<file path="src/rtl/mem_arbiter.sv">
// Single-port RAM arbiter between the CPU data port and a video fetch requester.
// Video wins by default; a starvation counter forces a CPU win after MAX_WAIT losses.
module mem_arbiter #(
   parameter int ADDR_W   = 32,
   parameter int DATA_W   = 32,
   parameter int MAX_WAIT = 3
) (
   input  logic              clk,
   input  logic              reset,
   input  logic              cpu_req,
   input  logic              cpu_we,
   input  logic [ADDR_W-1:0] cpu_addr,
   input  logic [DATA_W-1:0] cpu_wdata,
   output logic [DATA_W-1:0] cpu_rdata,
   output logic              cpu_stall,
   input  logic              vid_req,
   input  logic [ADDR_W-1:0] vid_addr,
   output logic              vid_gnt,
   output logic              vid_valid,
   output logic [DATA_W-1:0] vid_rdata,
   output logic [ADDR_W-1:0] mem_addr,
   output logic              mem_we,
   output logic [DATA_W-1:0] mem_wdata,
   input  logic [DATA_W-1:0] mem_rdata
);

   typedef enum logic [1:0] {TAG_NONE, TAG_CPU, TAG_VID} tag_t;

   localparam logic [3:0] WAIT_MAX = 4'(MAX_WAIT);

   tag_t       rd_tag_reg, rd_tag_next;
   logic [3:0] cpu_wait_reg, cpu_wait_next;
   logic       cpu_elig;
   logic       cpu_win;
   logic       vid_win;

   always_ff @(posedge clk) begin
      if (reset) begin
         rd_tag_reg   <= TAG_NONE;
         cpu_wait_reg <= 4'd0;
      end else begin
         rd_tag_reg   <= rd_tag_next;
         cpu_wait_reg <= cpu_wait_next;
      end
   end

   always_comb begin
      cpu_elig      = cpu_req && (rd_tag_reg != TAG_CPU);
      cpu_win       = !reset && cpu_elig && (!vid_req || (cpu_wait_reg == WAIT_MAX));
      vid_win       = !reset && vid_req && !cpu_win;

      rd_tag_next   = TAG_NONE;
      if (cpu_win && !cpu_we)
         rd_tag_next = TAG_CPU;
      else if (vid_win)
         rd_tag_next = TAG_VID;

      // A returning CPU read leaves the counter alone; it was cleared on the win.
      cpu_wait_next = cpu_wait_reg;
      if (!cpu_req || cpu_win)
         cpu_wait_next = 4'd0;
      else if (cpu_elig && vid_win && (cpu_wait_reg < WAIT_MAX))
         cpu_wait_next = cpu_wait_reg + 4'd1;

      mem_addr  = vid_win ? vid_addr : cpu_addr;
      mem_we    = cpu_win && cpu_we;
      mem_wdata = cpu_wdata;
      vid_gnt   = vid_win;
      vid_valid = !reset && (rd_tag_reg == TAG_VID);
      vid_rdata = mem_rdata;
      cpu_rdata = mem_rdata;

      // During reset an in-flight CPU return is discarded, so the CPU stays held.
      if (reset)
         cpu_stall = cpu_req;
      else
         cpu_stall = cpu_req && !(cpu_win && cpu_we) && (rd_tag_reg != TAG_CPU);
   end

endmodule

</file>
<file path="config.mk">
export PLATFORM = ihp-sg13g2
export DESIGN_NAME = mem_arbiter
export DESIGN_NICKNAME = d
export VERILOG_FILES = /design/src/rtl/mem_arbiter.sv
export SDC_FILE = /design/constraint.sdc
export NUM_CORES = 1
export LEC_CHECK = 0
export ABC_AREA = 1
export BUFFER_PORTS_ARGS = -buffer_cell sg13g2_buf_2
export CAP_MARGIN = 5
export CORE_MARGIN = 17
export CORE_UTILIZATION = 29
export CTS_CLUSTER_SIZE = 4
export DETAILED_ROUTE_END_ITERATION = 8
export PLACE_DENSITY = 0.85
export SLEW_MARGIN = 10
export SYNTH_ARGS = -nofsm -noshare
export SYNTH_HDL_FRONTEND = slang
export SYNTH_SLANG_ARGS = --single-unit
</file>
<file path="constraint.sdc">
create_clock -name clk -period 1.4 [get_ports clk]
set_clock_uncertainty 0.2 [all_clocks]
set_input_delay 0.35 -clock clk [delete_from_list [all_inputs] [get_ports clk]]
set_output_delay 0.35 -clock clk [all_outputs]
set_load 0.03 [all_outputs]
</file>
<file path="ihp-sg13g2_excerpts/config.mk">
# From ihp-sg13g2/config.mk (excerpt)
# A value set with ?= is a default, which the design's own settings replace.
export DONT_USE_CELLS += \
sg13g2_lgcp_1 \
sg13g2_sighold \
sg13g2_slgcp_1 \
sg13g2_dfrbp_2
export CORE_MARGIN ?= 17.5
export PLACE_DENSITY ?= 0.65
export MIN_ROUTING_LAYER    ?= Metal2
export MAX_ROUTING_LAYER    ?= Metal5
</file>
<file path="ihp-sg13g2_excerpts/tech.lef">
# From ihp-sg13g2/lef/sg13g2_tech.lef (excerpt)
LAYER Metal2
  TYPE ROUTING ;
  DIRECTION VERTICAL ;
  PITCH 0.48 ;
  WIDTH 0.20 ;
END Metal2
LAYER Metal3
  TYPE ROUTING ;
  DIRECTION HORIZONTAL ;
  PITCH 0.42 ;
  WIDTH 0.20 ;
END Metal3
LAYER Metal4
  TYPE ROUTING ;
  DIRECTION VERTICAL ;
  PITCH 0.48 ;
  WIDTH 0.20 ;
END Metal4
LAYER Metal5
  TYPE ROUTING ;
  DIRECTION HORIZONTAL ;
  PITCH 0.42 ;
  WIDTH 0.20 ;
END Metal5
# From ihp-sg13g2/lef/sg13g2_stdcell.lef (excerpt)
SITE CoreSite
  CLASS CORE ;
  SIZE 0.48 BY 3.78 ;
END CoreSite
</file>
<file path="ihp-sg13g2_excerpts/setRC.tcl">
# From ihp-sg13g2/setRC.tcl (excerpt)
# kohm/um and pF/um, for estimates until the routed wires are extracted.
set_layer_rc -layer Metal2 -resistance 2.53519E-03 -capacitance 1.69121E-04
set_layer_rc -layer Metal3 -resistance 1.54329E-03 -capacitance 1.82832E-04
set_layer_rc -layer Metal4 -resistance 6.31424E-04 -capacitance 1.66454E-04
set_layer_rc -layer Metal5 -resistance 6.84051E-04 -capacitance 8.57431E-05
set_wire_rc -signal -resistance 2.07259E-03 -capacitance 1.73072E-04
set_wire_rc -clock -resistance 2.48603E-03 -capacitance 1.44812E-04
</file>
<file path="ihp-sg13g2_excerpts/cells.lib">
/* Parts of the Liberty data used for synthesis and timing (excerpt, values as in the source).
   Cells: for some kinds of gate, the type with the most instances after synthesis (run 1). It also
   covers part of the worst setup path after synthesis (run 1). Delay tables are given for some arcs
   of that path, cut to the rows and columns near its slews and loads. Other cells, attributes and
   tables are omitted. */
/* ihp-sg13g2/lib/sg13g2_stdcell_typ_1p20V_25C.lib */
library (sg13g2_stdcell_typ_1p20V_25C) {
  delay_model : table_lookup;
  capacitive_load_unit (1,pf);
  leakage_power_unit : "1pW";
  time_unit : "1ns";
  voltage_unit : "1V";
  nom_temperature : 25;
  nom_voltage : 1.2;
  operating_conditions (sg13g2_stdcell_typ_1p20V_25C) {
    process : 1;
    temperature : 25;
    voltage : 1.2;
  }
  lu_table_template (TIMING_DELAY_7x7ds1) {
    variable_1 : input_net_transition;
    variable_2 : total_output_net_capacitance;
  }
  cell (sg13g2_buf_1) {
    area : 7.2576;
    cell_leakage_power : 110.317;
    pin (X) {
      direction : "output";
      function : "A";
    }
    pin (A) {
      direction : "input";
      capacitance : 0.00226339;
    }
  }
  cell (sg13g2_buf_8) {
    area : 23.5872;
    pin (X) {
      direction : "output";
      function : "A";
      timing () {
        related_pin : "A";
        timing_sense : positive_unate;
        timing_type : combinational;
        cell_fall (TIMING_DELAY_7x7ds1) {
          index_1 ("0.0186, 0.0966");
          index_2 ("0.001, 0.1872, 0.312");
          values ( \
            "0.0630408, 0.128584, 0.164302", \
            "0.100198, 0.166951, 0.202729" \
          );
        }
      }
    }
    pin (A) {
      direction : "input";
      capacitance : 0.00856578;
    }
  }
  cell (sg13g2_inv_1) {
    area : 5.4432;
    cell_leakage_power : 63.0032;
    pin (Y) {
      direction : "output";
      function : "!(A)";
    }
    pin (A) {
      direction : "input";
      capacitance : 0.00286745;
    }
  }
  cell (sg13g2_inv_2) {
    area : 7.2576;
    pin (Y) {
      direction : "output";
      function : "!(A)";
      timing () {
        related_pin : "A";
        timing_sense : negative_unate;
        timing_type : combinational;
        cell_fall (TIMING_DELAY_7x7ds1) {
          index_1 ("0.0186, 0.0966");
          index_2 ("0.001, 0.0468");
          values ( \
            "0.0173028, 0.0716669", \
            "0.0342181, 0.117249" \
          );
        }
      }
    }
    pin (A) {
      direction : "input";
      capacitance : 0.00567488;
    }
  }
  cell (sg13g2_nand2_2) {
    area : 10.8864;
    pin (Y) {
      direction : "output";
      function : "!(A*B)";
      timing () {
        related_pin : "A";
        timing_sense : negative_unate;
        timing_type : combinational;
        cell_fall (TIMING_DELAY_7x7ds1) {
          index_1 ("0.0186, 0.0966");
          index_2 ("0.001, 0.0468, 0.078");
          values ( \
            "0.027759, 0.128487, 0.194985", \
            "0.0486642, 0.169885, 0.237191" \
          );
        }
      }
    }
    pin (A) {
      direction : "input";
      capacitance : 0.00559162;
    }
    pin (B) {
      direction : "input";
      capacitance : 0.00571313;
    }
  }
  cell (sg13g2_o21ai_1) {
    area : 9.072;
    cell_leakage_power : 126.64;
    pin (Y) {
      direction : "output";
      function : "!((A1+A2)*B1)";
      timing () {
        related_pin : "A2";
        timing_sense : negative_unate;
        timing_type : combinational;
        cell_rise (TIMING_DELAY_7x7ds1) {
          index_1 ("0.0186, 0.0966, 0.174");
          index_2 ("0.0234, 0.039");
          values ( \
            "0.216364, 0.323736", \
            "0.251992, 0.359716", \
            "0.286795, 0.394957" \
          );
        }
      }
    }
    pin (A1) {
      direction : "input";
      capacitance : 0.00337155;
    }
    pin (A2) {
      direction : "input";
      capacitance : 0.0033406;
    }
    pin (B1) {
      direction : "input";
      capacitance : 0.00320963;
    }
  }
}
</file>
# Word level (Yosys, flattened, before mapping)
# Index checks and enable logic that the tools add are counted.
[totals] romBits=0 latch_bits=0 ff_bits=6 in_bits=133 mem_count=0 word_cells=34 mem_bits_rw=0
[classes] multipliers=0 order_cmp=1 n_reduce_logical=22 div_mod_pow=0 bitwise_logic=0 n_shift=0 n_eq_ne=3 add_sub_neg=1 mux=4
[ops] cell="$mux W32" count=1
[ops] cell="$logic_and A1 B1 Y1" count=12
[ops] cell="$logic_not A1 Y1" count=6
[ops] cell="$add A4 B1 Y4 const B" count=1
[ops] cell="$eq A4 B2 Y1 const B" count=1
[ops] cell="$lt A4 B2 Y1 const B" count=1
[ops] cell="$reduce_or A2 Y1" count=2
[ops] cell="$eq A2 B2 Y1 const B" count=1
[ops] cell="$logic_or A1 B1 Y1" count=2
[ops] cell="$mux W1" count=2
[ops] cell="$mux W2" count=1
[ops] cell="$ne A2 B1 Y1 const B" count=1

# Longest topological paths before layout
# Gate-level depths: netlist (run 1).
[depth] depth_word=9 ltp_mapped=10

# Worst setup path before layout (run 1)
# Ideal clock, no wire load.
[synth_timing] path_kind="input to output" from="in reset" to="out mem_addr[10]" arrival_time_ps=1012 path_buffers=2 path_slack_ps=-162 stages=8 cell_sequence="inv_2 -> nand2_2 -> a21oi_2 -> nand2_2 -> nand2_2 -> buf_8 -> buf_8 -> o21ai_1"
[synth_between] elab_chain_len=6 word_cells_on_any_way=7 classes_between="mux: 1; reduce/logical: 6"
[synth_rtl] element="start: declaration" line_no="9" rtl="input logic reset,"
[synth_rtl] element="$logic_not A1 Y1 *" line_no="49, 50"
[synth_rtl] element="$logic_and A1 B1 Y1 (2 in a row)" line_no="49" rtl="cpu_win = !reset && cpu_elig && (!vid_req || (cpu_wait_reg == WAIT_MAX));"
[synth_rtl] element="$logic_not A1 Y1" line_no="50" rtl="vid_win = !reset && vid_req && !cpu_win;"
[synth_rtl] element="$logic_and A1 B1 Y1 *" line_no="50"
[synth_rtl] element="$mux W32 *" line_no="65" rtl="mem_addr = vid_win ? vid_addr : cpu_addr;"
[synth_rtl] element="end: declaration" line_no="21" rtl="output logic [ADDR_W-1:0] mem_addr,"
# Mark *: on every way between the ends. The rest lies on a longest branch, timed or not.

# Worst setup path after layout (run 1)
[layout_timing] from="in reset" to="out mem_addr[11]"
# Same word-level chain as after synthesis.

# The excerpt's cells in the synthesized netlist (run 1)
[synth_cells_by_type] lib_cell="buf_1" count=96 total_area_um2=696.7
[synth_cells_by_type] lib_cell="inv_1" count=40 total_area_um2=217.7
[synth_cells_by_type] lib_cell="o21ai_1" count=32 total_area_um2=290.3
[synth_cells_by_type] lib_cell="nand2_2" count=14 total_area_um2=152.4
[synth_cells_by_type] lib_cell="buf_8" count=4 total_area_um2=94.3
[synth_cells_by_type] lib_cell="inv_2" count=1 total_area_um2=7.3
[synth_cells_by_type] lib_cell="types not in the excerpt (15)" count=52 total_area_um2=705.8
[synth_cells_by_type] lib_cell="all cells" count=239 total_area_um2=2164.6

# Slew, load and delay along the worst setup path after synthesis (run 1)
# Ideal clock, no wire load.
[synth_launch] path_kind="input to output" input_arrival_ns=0.3500
[synth_path_arcs] lib_cell="inv_2" arc="A -> Y" edge_in_out="rise -> fall" input_transition_ns=0.0000 fanout=2 output_load_pF=0.0085 arc_delay_ns=0.0210
[synth_path_arcs] lib_cell="nand2_2" arc="A -> Y" edge_in_out="fall -> rise" input_transition_ns=0.0160 fanout=2 output_load_pF=0.0080 arc_delay_ns=0.0299
[synth_path_arcs] lib_cell="a21oi_2" arc="B1 -> Y" edge_in_out="rise -> fall" input_transition_ns=0.0260 fanout=4 output_load_pF=0.0140 arc_delay_ns=0.0379
[synth_path_arcs] lib_cell="nand2_2" arc="B -> Y" edge_in_out="fall -> rise" input_transition_ns=0.0648 fanout=3 output_load_pF=0.0118 arc_delay_ns=0.0571
[synth_path_arcs] lib_cell="nand2_2" arc="A -> Y" edge_in_out="rise -> fall" input_transition_ns=0.0455 fanout=3 output_load_pF=0.0136 arc_delay_ns=0.0646
[synth_path_arcs] lib_cell="buf_8" arc="A -> X" edge_in_out="fall -> fall" input_transition_ns=0.0562 fanout=10 output_load_pF=0.0591 arc_delay_ns=0.1016
[synth_path_arcs] lib_cell="buf_8" arc="A -> X" edge_in_out="fall -> fall" input_transition_ns=0.0384 fanout=10 output_load_pF=0.0315 arc_delay_ns=0.0833
[synth_path_arcs] lib_cell="o21ai_1" arc="A2 -> Y" edge_in_out="fall -> rise" input_transition_ns=0.0280 fanout=1 output_load_pF=0.0300 arc_delay_ns=0.2661
[synth_path_end] arrival_time_ns=1.0115 required_ns=0.8500 path_slack_ns=-0.1615

==> results by group, run 1 <==
Status
  – Outcome: finished with violations
  – Failing checks: negative setup slack

Clock network
  – H-tree depth: 1
  – Clock Root Buffer: buf_4
  – Worst-skew pair later-pin latency: 0.16 ns
  – Clock Pin Slew Worst Setup and Hold Paths: 0.03 ns
  – CTS Buffer Depth: 2
  – TritonCTS clock tree: built
  – # clock sinks: 6
  – CTS Buf Count: 3

Timing
  – Max_slew headroom: 94.9%
  – Actual slew at the worst max-slew pin: 0.127 ns
  – Fmax: 583 MHz
  – Max Transition Viols Final: 0
  – Final Worst Setup Slack: -0.316 ns
  – Final Cycle Share: 123%
  – Max-fanout violation count: 0
  – Tmin final: 1.72 ns
  – Final setup TNS: -9.12 ns
  – RSZ-0062 raised after global routing: true
  – Endpoints failing hold: 0
  – Setup Viol. Count Final: 35

Setup path
  – Buffers and inverters on the worst path: 6
  – CP Cell Sequence: buf_16 > inv_8 > nand2_2 > a21oi_2 > nand2_2 > nand2_2 > buf_8 > buf_16 > buf_16 > nand2_2 > o21ai_1 > buf_2
  – Crit end category: output pin
  – Arrival @ worst endpoint: 1.17 ns
  – CP most frequent cell: nand2_2
  – CP Launch Type: input port
  – WP data required: 0.85 ns
  – Crit-path slowest cell: buf_2
  – Delay-heaviest family, CP: buffers and inverters
  – WS Path Type: in2out
  – Crit path max fanout: 8
  – Critical Path Max Stage Delay: 0.14 ns

Pwr
  – Peak supply drop: 0.989 mV
  – Power, Total: 0.772 mW
  – LEAKAGE: 270 nW
  – Pwr per Cell Area: 227 nW/um^2

Floorplanning
  – Initial Util: 30.3%
  – Die ar.: 14500 um^2
  – Tap Cells: 0
  – IO Pins: 265
  – Total core area: 7150 um^2
  – Die width: 120 um
  – DIE HEIGHT: 120 um
  – Cell row count: 22

Detailed routing
  – Initial drt markers: 48
  – WL/cell: 22.2 um
  – Pre-antenna DRT Iters: 4
  – Total wire length: 6.47 mm
  – Metal4 routed wirelength: 20 um
  – Vias per inst: 4.54
  – Routed vias: 1327
  – DR WL Metal3: 2.92 mm
  – Drc violations: 0
  – ANT nets after route: 0
  – Metal2 WL: 3.53 mm

Finish
  – Most frequent cells in the layout: 101 x buf_2, 37 x nand2_2, 37 x inv_1
  – Most common cell after layout, fill and taps aside: buf_2
  – Proportion of layout cells with a drive suffix above 1: 59.9%
  – # diodes: 0
  – Final nets: 427
  – Area growth syn-to-layout: 56.7%
  – Flip-flop count of the largest register, all copies and words added: 4

Global routing
  – All-layer global routing usage: 5.87%
  – Vias in the first global route: 1490
  – Initial antenna violation count: 0
  – Global-route wire length before repair: 9.52 mm
  – Largest net degree at the start of global routing: 9
  – Grt ovf: 0

Flow run
  – # Max-Cap Violations: 0

Logic synthesis
  – Mapped Area: 2160 um^2
  – Count of cell types in the netlist: 21
  – Yosys reg bits: 6
  – Syn_area_per_cell: 9.06 um^2
  – Cells after synthesis: 239
  – Synth warn: 1
  – Sequential fraction of the synthesis area: 13.6%

Placement
  – Final RePlAce weighted congestion: 0.598
  – Port bufs: 104
  – Post-DP HPWL: 5.35 mm

Worst hold path
  – Worst hold path class: in2reg
-- power breakdown --
part	internal [mW]	total, mW	switching [mW]
Combinational	0.218	0.418	0.200
Clock	0.0779	0.117	0.0386
Sequential	0.236	0.237	0.000828
-- synthesized netlist by cell type, drive strengths merged --
library cell,n,share of area [%]
o21ai,32,13
nor3,1,0.42
tiehi,1,0.34
nand2b,1,0.42
xor2,1,0.67
nand2,40,16
buf,103,39
inv,41,10
nand3,2,0.84
a21oi,3,1.5
nor2b,2,0.84
dfrbpq,6,14
nor2,5,1.8
nand4,1,0.50
-- area by class of cell --
| cell class | instances | area [um^2] |
|---|---|---|
| Fill cell | 442 | 3750 |
| Timing Repair Buffer | 148 | 1870 |
| Multi-Input combinational cell | 88 | 885 |
| Sequential cell | 6 | 301 |
| Inverter | 41 | 252 |
| Clock buffer | 3 | 43.5 |
| Tie cell | 6 | 43.5 |
-- through the flow --
stage | instance area (um^2) | cells | setup WS [ns] | hold WS (ns) | utilization, %
2_1_floorplan | 2230 | 244 | -0.149 | 0.0665 | -
3_3_place_gp | 2560 | 273 | -0.287 | 0.133 | 35.9
3_5_place_dp | 2570 | 274 | -0.472 | 0.138 | 36.0
4_1_cts | 3230 | 298 | -0.311 | 0.122 | 45.3
5_1_grt | 3390 | 292 | -0.386 | 0.127 | 47.5
6_report | 3390 | 292 | -0.316 | 0.125 | 47.5
-- layer usage --
| metal | up-vias | part of all wire, % | track usage, % |
|---|---|---|---|
| Metal4 | 0 | 0.31 | 0.164 |
| Metal2 | 594 | 55 | 13.5 |
| Metal1 | 725 | - | - |
| Metal3 | 8 | 45 | 10.1 |
| Metal5 | - | 0 | 0 |
-- worst paths after layout --
path,from,to,slack [ns],cells past startpoint
worst max-delay path,reset,mem_addr[11],-0.32,12
worst min-delay path,cpu_we,rd_tag_reg[0],0.12,2
worst max register to register,cpu_wait_reg[0],cpu_wait_reg[2],0.24,11
worst min register to register,cpu_wait_reg[2],cpu_wait_reg[2],0.15,2
-- kinds of logic (layout without fill, tap and decap cells) --
kind of cell | Yosys count | count (layout) | synth area share [%]
and+or+nand+nor | 52 | 52 | 20.6
DFF | 6 | 6 | 13.6
AOI/OAI and AO/OA | 35 | 35 | 14.9
xor gates and xnor gates | 1 | 1 | 0.671
other | 1 | 6 | 0.335
buffers and inverters | 144 | 192 | 49.9
-- what timing repair did --
item / CTS / global route
setup endpoints to repair: 35 / 40
setup buffers: 23 / 6
hold buffers: 0 / 0
gates resized for setup: 61 / 22
pin swaps: 11 / 8
No activity file was read; power rests on OpenSTA's default activity.
==> run 2: changes to the inputs <==
--- a/config.mk
+++ b/config.mk
@@ -8,5 +8,5 @@
 export ABC_AREA = 1
 export BUFFER_PORTS_ARGS = -buffer_cell sg13g2_buf_2
-export CAP_MARGIN = 5
+export CAP_MARGIN = 10
 export CORE_MARGIN = 17
 export CORE_UTILIZATION = 29
==> constraint.sdc (replaced) <==
create_clock -name clk -period 1.4 [get_ports clk]
set_clock_uncertainty 0.2 [all_clocks]
set_input_delay 0.21 -clock clk [delete_from_list [all_inputs] [get_ports clk]]
set_output_delay 0.21 -clock clk [all_outputs]
set_load 0.03 [all_outputs]
==> results by group, run 2 (synthesis results as in run 1) <==
Status
  – Outcome: finished with violations
  – Failing checks: negative setup slack

Floorplanning
  – Tap Cells: 0 (unchanged)
  – DIE HEIGHT: 120 um (unchanged)
  – Die width: 120 um (unchanged)
  – Die ar.: 14500 um^2 (unchanged)
  – Initial Util: 30.3% (unchanged)
  – Total core area: 7150 um^2 (unchanged)
  – IO Pins: 265 (unchanged)
  – Cell row count: 22 (unchanged)

Timing
  – RSZ-0062 raised after global routing: true
  – Setup Viol. Count Final: 32 (-8.6%)
  – Max-fanout violation count: 0 (unchanged)
  – Max Transition Viols Final: 0 (unchanged)
  – Final Worst Setup Slack: -0.117 ns (+0.199 ns)
  – Tmin final: 1.52 ns (-0.199 ns)
  – Final Cycle Share: 108% (-14 points)
  – Endpoints failing hold: 0 (unchanged)
  – Final hold slack: 0.0870 ns (-0.0378 ns)
  – Max_slew headroom: 95.8% (+0.83 points)
  – Actual slew at the worst max-slew pin: 0.106 ns (-0.0207 ns)
  – Final setup TNS: -2.12 ns (+7.00 ns)
  – Fmax: 659 MHz (+13%)

Detailed routing
  – Pre-antenna DRT Iters: 4 (unchanged)
  – DR WL Metal3: 2.61 mm (-11%)
  – Total wire length: 5.90 mm (-8.8%)
  – Vias per inst: 4.64 (+2.0%)
  – Metal4 routed wirelength: 100 um (+400%)
  – WL/cell: 20.6 um (-6.9%)
  – Initial drt markers: 44 (-8.3%)
  – ANT nets after route: 0 (unchanged)
  – Metal2 WL: 3.19 mm (-9.7%)
  – Routed vias: 1326 (-0.075%)
  – Drc violations: 0 (unchanged)

Finish
  – Sequential Area: 299 um^2 (-0.60%)
  – Multi-input logic area: 816 um^2 (-7.8%)
  – Flip-flop count of the largest register, all copies and words added: 4 (unchanged)
  – Fill count: 455 (+2.9%)
  – Area growth syn-to-layout: 36.7%
  – Most common cell after layout, fill and taps aside: buf_2
  – Proportion of layout cells with a drive suffix above 1: 54.2% (-5.7 points)
  – Final nets: 421 (-1.4%)
  – # diodes: 0 (unchanged)
  – Most frequent cells in the layout: 107 x buf_2, 39 x inv_1, 32 x o21ai_1

Setup path
  – Crit-path slowest cell: dfrbpq_2
  – Crit end category: output pin
  – Buffers and inverters on the worst path: 4 (-2)
  – Critical Path Max Stage Delay: 0.18 ns (+0.04 ns)
  – Reg-to-Reg End: cpu_wait_reg[1]
  – WP data required: 0.99 ns (+0.14 ns)
  – CP most frequent cell: nand2_2
  – WS Path Type: reg2out
  – CP Launch Type: flip-flop
  – CP Cell Sequence: nor2_2 > nand2_2 > nand2_2 > nand2_2 > nand2_2 > buf_8 > buf_2 > buf_8 > nand2_1 > o21ai_1 > buf_2
  – R2R Path Start: cpu_wait_reg[1]
  – Reg2Reg Setup Slack: 0.07 ns (-0.17 ns)
  – Arrival @ worst endpoint: 1.11 ns (-0.06 ns)
  – Crit path max fanout: 7 (-1)
  – Reg2reg path depth: 14 (+3)
  – Delay-heaviest family, CP: buffers and inverters

Clock network
  – CTS Buffer Depth: 2 (unchanged)
  – H-tree depth: 1 (unchanged)
  – Worst-skew pair later-pin latency: 0.16 ns (about the same)
  – # clock sinks: 6 (unchanged)
  – Clock Pin Slew Worst Setup and Hold Paths: 0.03 ns (about the same)
  – TritonCTS clock tree: built
  – Clock Root Buffer: buf_4
  – CTS Buf Count: 3 (unchanged)

Global routing
  – Grt ovf: 0 (unchanged)
  – All-layer global routing usage: 5.29% (-0.58 points)
  – Largest net degree at the start of global routing: 9 (unchanged)
  – Global-route wire length before repair: 8.58 mm (-9.9%)
  – Initial antenna violation count: 0 (unchanged)
  – Vias in the first global route: 1400 (-6.0%)

Placement
  – Setup WS pre-CTS: -0.0632 ns (+0.409 ns)
  – Post-DP HPWL: 5.04 mm (-5.7%)
  – Final RePlAce weighted congestion: 0.582 (-2.7%)
  – Port bufs: 104 (unchanged)

Pwr
  – Power, Total: 0.712 mW (-7.7%)
  – Pwr per Cell Area: 241 nW/um^2 (+5.8%)
  – Peak supply drop: 1.78 mV (+80%)
  – LEAKAGE: 288 nW (+6.9%)

Worst hold path
  – Worst Hold Path Cells: 1 (-1)
  – Worst hold endpoint: cpu_wait_reg[2]
  – Min-delay src: cpu_wait_reg[2]
  – Worst hold path class: reg2reg

Flow run
  – # Max-Cap Violations: 0 (unchanged)
==> run 2: cell count changes in the layout (fill, tap and decap cells not counted), moves of 6 or more <==
| cell | previous run | this run |
|---|---|---|
| nand2_1 | 3 | 21 |
| buf_2 | 101 | 107 |
| buf_8 | 7 | 13 |
| nand2_2 | 37 | 19 |
| buf_16 | 13 | 2 |
| buf_1 | 27 | 18 |
==> run 2: worst reg2reg max path: stages (launching register included) <==
cell      delay (ns)
dfrbpq_2        0.18
nand2_2         0.04
inv_2           0.03
nand2_2         0.03
nand2_2         0.05
nand2_2         0.04
buf_1           0.06
buf_1           0.07
buf_1           0.07
buf_1           0.07
buf_1           0.07
buf_2           0.08
buf_8           0.07
nand2b_2        0.07
a21oi_1         0.08
==> run 2: worst max-delay path by stage <==
stage	start	to	slack, ns	depth (start not counted)
after floorplan	cpu_wait_reg[0]	mem_addr[10]	0.10	9
after global routing	cpu_wait_reg[1]	mem_addr[13]	-0.20	12
final	cpu_wait_reg[2]	mem_addr[13]	-0.12	11
after detailed placement	reset	mem_addr[13]	-0.06	11
after CTS	cpu_wait_reg[0]	mem_addr[0]	-0.16	10
after global placement	reset	mem_addr[21]	-0.02	11
==> run 2: final cells by class <==
type	count	area share (%)
multi-input cells	88	27.6
inverters	41	7.66
clock buffers	3	1.47
flip-flops and latches	6	10.1
tie cells	6	1.47
repair buffers	142	51.7
==> run 2: timing repair <==
item	4_1_cts	5_1_grt
setup endpoints to repair	33	39
gates resized for setup	15	20
hold endpoints to repair	1	0
pin swaps	6	6
hold buffers	1	0
setup buffers	18	6
==> run 2: report_power, final <==
part | switching (mW) | internal, mW
Sequential | 0.000838 | 0.236
Combinational | 0.185 | 0.174
Clock | 0.0381 | 0.0779
==> run 2: routing by layer <==
| metal | global-route usage (%) | vias up | share of wire [%] |
|---|---|---|---|
| Metal5 | 0 | - | 0 |
| Metal4 | 0.362 | 0 | 1.7 |
| Metal3 | 9.00 | 29 | 44 |
| Metal2 | 12.2 | 586 | 54 |
| Metal1 | - | 711 | - |
==> run 2: stage by stage <==
stage	cell area, um^2	instances	util [%]
3_3_place_gp	2530	264	35.4
3_5_place_dp	2530	264	35.4
6_report	2960	286	41.4
2_1_floorplan	2200	244	-
4_1_cts	2850	286	39.9
5_1_grt	2960	286	41.4
